$ cat config.mk
export PLATFORM = asap7
export DESIGN_NAME = stream_settings_bank
export DESIGN_NICKNAME = d
export VERILOG_FILES = /design/src/rtl/stream_settings_bank.sv
export SDC_FILE = /design/constraint.sdc
export NUM_CORES = 1
export LEC_CHECK = 0
export BUFFER_PORTS_ARGS = -buffer_cell BUFx4_ASAP7_75t_R
export CORE_MARGIN = 2
export CORE_UTILIZATION = 42
export CORNER = BC
export CTS_BUF_LIST = BUFx4_ASAP7_75t_R
export DETAILED_ROUTE_END_ITERATION = 7
export PLACE_DENSITY = 0.68
export SLEW_MARGIN = 5
export SYNTH_ARGS = -nofsm -noshare
export SYNTH_HDL_FRONTEND = slang
export SYNTH_SLANG_ARGS = --single-unit
export TNS_END_PERCENT = 50
$ cat constraint.sdc
# times in ps, capacitances in fF
create_clock -name clk -period 571 [get_ports clk]
set_input_delay 114.2 -clock clk [delete_from_list [all_inputs] [get_ports clk]]
set_output_delay 114.2 -clock clk [all_outputs]
set_load 2 [all_outputs]
$ cat src/rtl/stream_settings_bank.sv
// stream_settings_bank
//   Control-register page between the AXI-Lite set/get strobes and the
//   S2H/H2S stream engines. It holds the AXI sideband values, per-stream
//   enables, sticky write-1-to-clear completion status with an interrupt
//   mask, and a stretched, retriggerable soft reset.
//
// Ports
//   clk, rst_n                clock, synchronous active-low reset
//   set_stb/set_addr/set_data one-cycle write strobe, byte address, data
//   get_stb/get_addr          read strobe and byte address
//   get_data/get_ack          registered read data and one-cycle acknowledge
//   s2h_done/h2s_done         per-stream completion pulses
//   soft_reset                registered soft reset to the stream engines
//   aruser/arcache/awuser/awcache  AXI sideband values
//   s2h_en/h2s_en             per-stream enables
//   irq                       registered level interrupt
//
// Index map: 0 sig/soft-reset, 1-4 sideband, 5 NS, 6 NH, 7 EN,
// 8 STATUS (W1C), 9 MASK, 10 soft-reset busy.
module stream_settings_bank #(
    parameter int                     C_DATAWIDTH         = 32,
    parameter int                     C_ADDRWIDTH         = 32,
    parameter int                     C_PAGEWIDTH         = 12,
    parameter int                     C_S2H_NUM_STREAMS   = 2,
    parameter int                     C_H2S_NUM_STREAMS   = 2,
    parameter int                     C_SOFT_RESET_CYCLES = 16,
    parameter logic [C_DATAWIDTH-1:0] C_SIGNATURE         = 32'hace0ba54
) (
    input  logic                         clk,
    input  logic                         rst_n,
    input  logic [C_DATAWIDTH-1:0]       set_data,
    input  logic                         set_stb,
    input  logic [C_ADDRWIDTH-1:0]       set_addr,
    input  logic                         get_stb,
    input  logic [C_ADDRWIDTH-1:0]       get_addr,
    output logic [C_DATAWIDTH-1:0]       get_data,
    output logic                         get_ack,
    input  logic [C_S2H_NUM_STREAMS-1:0] s2h_done,
    input  logic [C_H2S_NUM_STREAMS-1:0] h2s_done,
    output logic                         soft_reset,
    output logic [C_DATAWIDTH-1:0]       aruser,
    output logic [C_DATAWIDTH-1:0]       arcache,
    output logic [C_DATAWIDTH-1:0]       awuser,
    output logic [C_DATAWIDTH-1:0]       awcache,
    output logic [C_S2H_NUM_STREAMS-1:0] s2h_en,
    output logic [C_H2S_NUM_STREAMS-1:0] h2s_en,
    output logic                         irq
);

    localparam int NS = C_S2H_NUM_STREAMS;
    localparam int NB = C_S2H_NUM_STREAMS + C_H2S_NUM_STREAMS;
    localparam int IW = C_PAGEWIDTH - 2;
    localparam int CW = $clog2(C_SOFT_RESET_CYCLES + 1);

    logic [C_DATAWIDTH-1:0] r_aruser, r_arcache, r_awuser, r_awcache;
    logic [C_DATAWIDTH-1:0] r_get_data;
    logic                   r_get_ack;
    logic [NB-1:0]          r_en, r_status, r_mask;
    logic [CW-1:0]          r_cnt;
    logic                   r_soft_reset;
    logic                   r_irq;

    logic [IW-1:0]          w_set_idx, w_get_idx;
    logic                   w_wr_reset;
    logic                   w_busy;
    logic [CW-1:0]          w_cnt_next;
    logic [NB-1:0]          w_done, w_clr, w_en_next, w_status_next;
    logic [C_DATAWIDTH-1:0] w_rdata;
    logic                   w_unused_addr;

    assign w_set_idx = set_addr[C_PAGEWIDTH-1:2];
    assign w_get_idx = get_addr[C_PAGEWIDTH-1:2];

    // Address bits outside the page index do not take part in decode.
    assign w_unused_addr = ^{set_addr[C_ADDRWIDTH-1:C_PAGEWIDTH], set_addr[1:0],
                             get_addr[C_ADDRWIDTH-1:C_PAGEWIDTH], get_addr[1:0]};

    assign w_wr_reset = set_stb && (w_set_idx == IW'(0));
    assign w_cnt_next = w_wr_reset        ? CW'(C_SOFT_RESET_CYCLES) :
                        (r_cnt != '0)     ? r_cnt - CW'(1) : '0;

    // Blanking covers the write edge that starts the pulse as well as the
    // cycles in which soft_reset is already high.
    assign w_busy = r_soft_reset || w_wr_reset;

    assign w_done = {h2s_done, s2h_done};
    assign w_clr  = (set_stb && (w_set_idx == IW'(8))) ? set_data[NB-1:0] : '0;

    // A done pulse on the same edge as a W1C of that bit keeps the bit set.
    assign w_status_next = w_busy ? '0 : ((r_status & ~w_clr) | w_done);
    assign w_en_next     = w_busy ? '0 :
                           (set_stb && (w_set_idx == IW'(7))) ? set_data[NB-1:0] : r_en;

    always_comb begin
        w_rdata = C_DATAWIDTH'(32'h01234567);
        case (w_get_idx)
            IW'(0):  w_rdata = C_SIGNATURE;
            IW'(1):  w_rdata = r_aruser;
            IW'(2):  w_rdata = r_arcache;
            IW'(3):  w_rdata = r_awuser;
            IW'(4):  w_rdata = r_awcache;
            IW'(5):  w_rdata = C_DATAWIDTH'(C_S2H_NUM_STREAMS);
            IW'(6):  w_rdata = C_DATAWIDTH'(C_H2S_NUM_STREAMS);
            IW'(7):  w_rdata = C_DATAWIDTH'(r_en);
            IW'(8):  w_rdata = C_DATAWIDTH'(r_status);
            IW'(9):  w_rdata = C_DATAWIDTH'(r_mask);
            IW'(10): w_rdata = C_DATAWIDTH'(r_soft_reset);
            default: ;
        endcase
    end

    always_ff @(posedge clk) begin
        if (!rst_n) begin
            r_aruser     <= '0;
            r_arcache    <= '0;
            r_awuser     <= '0;
            r_awcache    <= '0;
            r_en         <= '0;
            r_status     <= '0;
            r_mask       <= '0;
            r_cnt        <= '0;
            r_soft_reset <= 1'b0;
            r_irq        <= 1'b0;
            r_get_ack    <= 1'b0;
            r_get_data   <= '0;
        end else begin
            r_get_ack <= get_stb;
            if (get_stb) r_get_data <= w_rdata;

            if (set_stb) begin
                case (w_set_idx)
                    IW'(1):  r_aruser  <= set_data;
                    IW'(2):  r_arcache <= set_data;
                    IW'(3):  r_awuser  <= set_data;
                    IW'(4):  r_awcache <= set_data;
                    IW'(9):  r_mask    <= set_data[NB-1:0];
                    default: ;
                endcase
            end

            r_en         <= w_en_next;
            r_status     <= w_status_next;
            r_cnt        <= w_cnt_next;
            r_soft_reset <= (w_cnt_next != '0);
            r_irq        <= |(r_status & r_mask);
        end
    end

    assign get_data   = r_get_data;
    assign get_ack    = r_get_ack;
    assign soft_reset = r_soft_reset;
    assign irq        = r_irq;
    assign aruser     = r_aruser;
    assign arcache    = r_arcache;
    assign awuser     = r_awuser;
    assign awcache    = r_awcache;
    assign s2h_en     = r_en[NS-1:0];
    assign h2s_en     = r_en[NB-1:NS];

endmodule

==> results.py, run 1 <==
metrics = {
    "logic_synthesis": {
        "syn-mean-instance-area_sq_um": 0.129,
        "async_flop_share_pct": 0,
        "synth-warning-count": 1,
        "mappedNetlistNets": 1018,
        "synthDominantCellAreaShare_pct": 44.4,
        "synth_largest_area_cell": "DFFHQNx1_ASAP7_75t_R",
        "yosysSeqAreaShare_pct": 44.4,
        "netlist_area_sq_um": 118,
        "synthTopCellsByArea": "DFFHQNx1_ASAP7_75t_R (44%), OA211x2_ASAP7_75t_R (16%), NAND2x1_ASAP7_75t_R (10%)",
        "ys_types": 29,
        "yosys_register_bits": 180,
        "cell_with_the_most_instances_after_synthesis": "DFFHQNx1_ASAP7_75t_R",
        "synthesis.instances": 914,
        "yosys_most_used_dff": "DFFHQNx1_ASAP7_75t_R",
        "synth.top_cells.by_count": "DFFHQNx1_ASAP7_75t_R (180), INVx1_ASAP7_75t_R (178), OA211x2_ASAP7_75t_R (164)",
    },
    "floorplanning": {
        "die_h_um": 20.8,
        "core_region_area_sq_um": 275,
        "start_util_pct": 43.0,
        "design.portCount": 271,
        "overall_die_area_sq_um": 432,
        "fp.dieW_um": 20.8,
        "rows": 61,
    },
    "power": {
        "vdd_ir_drop_max_v": 0.00238,
        "total_leakage_power_nw": 93.1,
        "p_per_area_nw_per_um2": 6100,
        "p_total_w": 0.000881,
    },
    "global_routing": {
        "peak_usage_layer_in_the_global_routing_report": "M2",
        "gr-total-overflow": 0,
        "grtUsageTotal_pct": 8.50,
        "grt_first_pass_wirelength_mm": 4.65,
        "maximum_number_of_pins_on_one_net_before_global_route_repair": 170,
        "grt_use_m2_pct": 18.9,
        "vias_in_the_first_global_route": 8035,
        "globalRoutem3Util_pct": 15.9,
        "grt.m4_usage_pct": 4.59,
    },
    "detailed_routing": {
        "routedWlPerCell_um": 2.54,
        "via_count": 9097,
        "drt.antenna.violating_nets": 0,
        "routed_wirelength_mm": 3.13,
        "drt_pass1_iterations": 4,
        "drtIter0Drc": 243,
        "route.detailed.vias_per_inst": 7.38,
        "drc": 0,
    },
    "worst_hold_path": {
        "worst_hold_path.num_cells": 3,
        "hold_path_class": "flop to flop",
    },
    "place": {
        "gp_congestion": 0.554,
        "place.detailed.hpwl_mm": 2.14,
        "dpl_cell_area_sq_um": 140,
        "buffer_ports.inserted": 226,
    },
    "setup_path": {
        "worstPathArrival_ps": 381,
        "cp-start-kind": "input port",
        "required_ps": 618,
        "critical_path.endpoint_type": "flop",
        "path_max_fanout": 22,
        "path_class": "input port to flop",
        "reg2reg_depth": 5,
    },
    "sta": {
        "timing.setup.tns_ps": 0,
        "max_slew_margin_pct": 5.17,
        "tightest_slew_ps": 303,
        "hold_viol_final": 0,
        "report.final.setup_viol": 0,
        "timing.final.crit_period_ps": 334,
        "max_freq_ghz": 3.00,
        "timing.final.crit_share_pct": 58.4,
        "rsz0062_at_grt": "false",
        "finalClockSkew_ps": 4.37,
        "total_count_of_max_transition_violations_in_the_final_report": 0,
        "whs_ps": 47.3,
    },
    "clock_network": {
        "worst_setup_hold_path_clk_slew_ps": 22,
        "cts.sinks": 180,
        "tritoncts": "done",
        "cts-buffers-inserted": 17,
        "postcts_setup_bufs": 0,
        "worstSkewPairLatency_ps": 58,
        "hold_buffers": 0,
        "post_cts_resized": 0,
        "number_of_h_tree_levels": 4,
        "cts_root_buf": "BUFx4_ASAP7_75t_R",
        "largest_buffer_count_on_any_clock_path": 2,
    },
    "final_layout": {
        "area_delta_synth_final_pct": 22.0,
        "antenna_diode_instance_count": 0,
        "drive_gt1_share_pct": 43.3,
        "net_total_in_the_final_layout": 1201,
        "layout.filler_cells": 1468,
        "stdcell_area_sq_um": 144,
    },
    "status": {
        "outcome": "finished, final reports clean",
    },
    "run": {
        "timing.max_cap.violations": 0,
    },
}
## worst max-delay path, stage by stage
cell	delay, ps
BUFx4_ASAP7_75t_R	16
OR4x1_ASAP7_75t_R	49
OR5x1_ASAP7_75t_R	69
BUFx3_ASAP7_75t_R	49
OA222x2_ASAP7_75t_R	29
OA211x2_ASAP7_75t_R	30
NOR2x2_ASAP7_75t_R	7
## power breakdown
| group | internal [W] | switching (W) |
|---|---|---|
| registers | 0.000491 | 0.0000111 |
| clock network | 0.0000953 | 0.000185 |
| logic | 0.0000529 | 0.0000459 |
## through the flow
step	cells	setup slack, ps	util, %
final	1232	237	52.5
after floorplan	914	275	-
after global routing	1232	234	52.5
after global placement	1199	178	51.0
after detailed placement	1199	179	51.0
after CTS	1231	242	52.4
## cell type report
class / count / area [sq um] / area share, %
multi-input cells: 487 / 52.8 / 36.6
clock inverters: 13 / 1.82 / 1.26
flip-flops and latches: 180 / 52.5 / 36.4
repair buffers: 233 / 23.9 / 16.6
well taps: 122 / 3.56 / 2.47
inverters: 178 / 7.79 / 5.40
clock buffers: 19 / 1.94 / 1.34
## per-layer routing
layer  routed length (um)  up-vias  part of all wire (%)
M7                      0        -                     0
M6                      0        0                     0
M5                    138        0                   4.4
M4                    394      131                    13
M1                      -     3457                     -
M3                   1390      620                    45
M2                   1200     4889                    38
## final timing paths
| path | slack, ps | startpoint | to |
|---|---|---|---|
| setup / recovery | 237 | get_addr[11] | get_data[14] |
| hold / removal | 47 | get_data[3] | get_data[3] |
| setup reg to reg | 423 | r_cnt[1] | r_cnt[3] |
| hold reg to reg | 47 | get_data[3] | get_data[3] |
## cell usage in the layout (no fill, tap or decap), types with 4 or more instances in the layout
cell                  instances
OA22x2_ASAP7_75t_R            4
NOR2x1_ASAP7_75t_R           12
AND2x2_ASAP7_75t_R            6
NOR2x2_ASAP7_75t_R            6
OR4x1_ASAP7_75t_R            11
AND3x1_ASAP7_75t_R            5
OAI22x1_ASAP7_75t_R          36
OA211x2_ASAP7_75t_R         164
OAI21x1_ASAP7_75t_R          19
INVx1_ASAP7_75t_R           178
BUFx3_ASAP7_75t_R             6
OR3x2_ASAP7_75t_R             4
OA21x2_ASAP7_75t_R           11
OA222x2_ASAP7_75t_R          11
AOI21x1_ASAP7_75t_R           8
INVx4_ASAP7_75t_R             6
NAND2x1_ASAP7_75t_R         141
DFFHQNx1_ASAP7_75t_R        180
OR2x2_ASAP7_75t_R             5
OR3x1_ASAP7_75t_R            31
BUFx4_ASAP7_75t_R           245
## sequential cells by signal, indices dropped and copies added (netlist names)
name / flops
irq: 1
r_mask: 4
awcache: 32
soft_reset: 1
aruser: 32
arcache: 32
get_ack: 1
get_data: 32
awuser: 32
r_status: 4
r_cnt: 5
r_en: 4
## cell families (layout without fill, tap and decap cells)
logic type | Yosys count | after routing | share of synthesized area, %
AO/OA/AOI/OAI | 259 | 259 | 27.1
XOR/XNOR | 1 | 1 | 0.136
buffers and inverters | 247 | 443 | 11.0
flip-flops | 180 | 180 | 44.4
AND/OR/NAND/NOR | 227 | 227 | 17.3
Power figures use the tool's default switching activity.
==> inputs of run 2 (changes only) <==
Clock period 571 ps to 337 ps, I/O delays scaled along.
==> results.py, run 2 (synthesis gave the netlist of run 1 again) <==
metrics = {
    "floorplanning": {
        "design.portCount": 271,
        "start_util_pct": 43.0,
        "die_h_um": 20.8,
        "fp.dieW_um": 20.8,
        "rows": 61,
        "overall_die_area_sq_um": 432,
        "core_region_area_sq_um": 275,
    },
    "status": {
        "outcome": "finished, final reports clean",
    },
    "final_layout": {
        "most-common-layout-cells": "BUFx4_ASAP7_75t_R (244), DFFHQNx1_ASAP7_75t_R (180), INVx1_ASAP7_75t_R (178)",
        "layout.cells.most_common": "BUFx4_ASAP7_75t_R",
        "area_delta_synth_final_pct": 24.1,
        "layout.filler_cells": 1469,
        "area.sequential_sq_um": 52.5,
        "net_total_in_the_final_layout": 1218,
        "multi_input_comb_area_sq_um": 52.8,
        "antenna_diode_instance_count": 0,
        "drive_gt1_share_pct": 44.2,
    },
    "sta": {
        "whs_ps": 26.7,
        "hold_viol_final": 0,
        "tightest_slew_ps": 150,
        "setup_slack_ps": 97.6,
        "report.final.setup_viol": 0,
        "total_count_of_max_transition_violations_in_the_final_report": 0,
        "finalClockSkew_ps": 4.66,
        "timing.final.crit_period_ps": 239,
        "max_slew_margin_pct": 53.2,
        "rsz0062_at_grt": "false",
        "timing.final.crit_share_pct": 71.1,
        "timing.setup.tns_ps": 0,
        "max_freq_ghz": 4.18,
    },
    "setup_path": {
        "required_ps": 385,
        "worstPathArrival_ps": 288,
        "cp-start-kind": "input port",
        "reg2reg_depth": 5,
        "r2r_setup_slack_ps": 188,
        "path_class": "input port to flop",
        "critical_path.endpoint_type": "flop",
        "path_max_fanout": 20,
        "crit-reg2reg-launch": "r_cnt[1]",
        "worstReg2RegEnd": "r_cnt[2]",
    },
    "detailed_routing": {
        "drtIter0Drc": 270,
        "drc": 0,
        "drt.antenna.violating_nets": 0,
        "route.detailed.vias_per_inst": 7.29,
        "m3_length_mm": 1.43,
        "drt_pass1_iterations": 4,
        "via_count": 9111,
        "routed-wl-m4_um": 393,
        "routed_wirelength_mm": 3.17,
        "wl_m2_mm": 1.19,
        "routedWlPerCell_um": 2.54,
    },
    "clock_network": {
        "cts-buffers-inserted": 17,
        "cts_root_buf": "BUFx4_ASAP7_75t_R",
        "hold_buffers": 0,
        "cts.sinks": 180,
        "postcts_setup_bufs": 0,
        "worst_setup_hold_path_clk_slew_ps": 23,
        "number_of_h_tree_levels": 4,
        "worstSkewPairLatency_ps": 59,
        "tritoncts": "done",
        "post_cts_resized": 0,
        "largest_buffer_count_on_any_clock_path": 2,
    },
    "place": {
        "buffer_ports.inserted": 226,
        "gp_congestion": 0.586,
        "place.detailed.hpwl_mm": 2.31,
        "minimum_setup_slack_after_placement_ps": 40.1,
    },
    "power": {
        "p_per_area_nw_per_um2": 10300,
        "p_total_w": 0.00151,
        "total_leakage_power_nw": 96.6,
        "vdd_ir_drop_max_v": 0.00595,
    },
    "global_routing": {
        "vias_in_the_first_global_route": 8203,
        "grtUsageTotal_pct": 8.62,
        "maximum_number_of_pins_on_one_net_before_global_route_repair": 80,
        "grt_first_pass_wirelength_mm": 4.73,
        "gr-total-overflow": 0,
    },
    "worst_hold_path": {
        "min_to": "r_status[1]",
        "hold_path_class": "input port to flop",
        "holdCritStartpoint": "s2h_done[1]",
        "worst_hold_path.num_cells": 2,
    },
    "run": {
        "timing.max_cap.violations": 0,
    },
}
[run 2: cell type report]
type | count | area share, %
Clock buffer | 18 | 1.25
Clock inverter | 14 | 1.68
Inverter | 178 | 5.30
Multi-Input combinational cell | 487 | 36.0
Sequential cell | 180 | 35.8
Tap cell | 122 | 2.42
Timing Repair Buffer | 250 | 17.6
[run 2: through the flow]
stage / instance area [sq um] / util [%] / cells
2_1_floorplan: 118 / - / 914
3_3_place_gp: 143 / 51.9 / 1217
3_5_place_dp: 143 / 51.9 / 1217
4_1_cts: 147 / 53.4 / 1249
5_1_grt: 147 / 53.4 / 1249
6_report: 147 / 53.4 / 1249
[run 2: how the worst max path moves through the flow]
| stage | startpoint | end | slack [ps] | cells after the start |
|---|---|---|---|---|
| after floorplan | get_addr[11] | get_data[10] | 88 | 7 |
| after global placement | get_addr[11] | get_data[25] | 40 | 7 |
| after detailed placement | get_addr[11] | get_data[25] | 40 | 7 |
| after CTS | get_addr[11] | get_data[17] | 104 | 8 |
| after global routing | get_addr[11] | get_data[14] | 98 | 8 |
| final | get_addr[11] | get_data[14] | 98 | 8 |
[run 2: power by group]
part	internal, W	switching, W
Clock	0.000163	0.000329
Combinational	0.0000893	0.0000790
Sequential	0.000831	0.0000185
Total	0.00108	0.000427
[run 2: per-layer routing]
layer	vias up	GRT usage [%]
M7	-	0
M6	2	0
M5	6	2.58
M4	136	4.66
M3	615	16.3
M2	4861	18.8
M1	3491	-
[run 2: critical path: stages]
cell and delay [ps]:
BUFx4_ASAP7_75t_R 16, OR4x1_ASAP7_75t_R 42, BUFx3_ASAP7_75t_R 25, OR5x1_ASAP7_75t_R 38, BUFx6f_ASAP7_75t_R 23, OA222x2_ASAP7_75t_R 26
OA211x2_ASAP7_75t_R 30, NOR2x2_ASAP7_75t_R 7
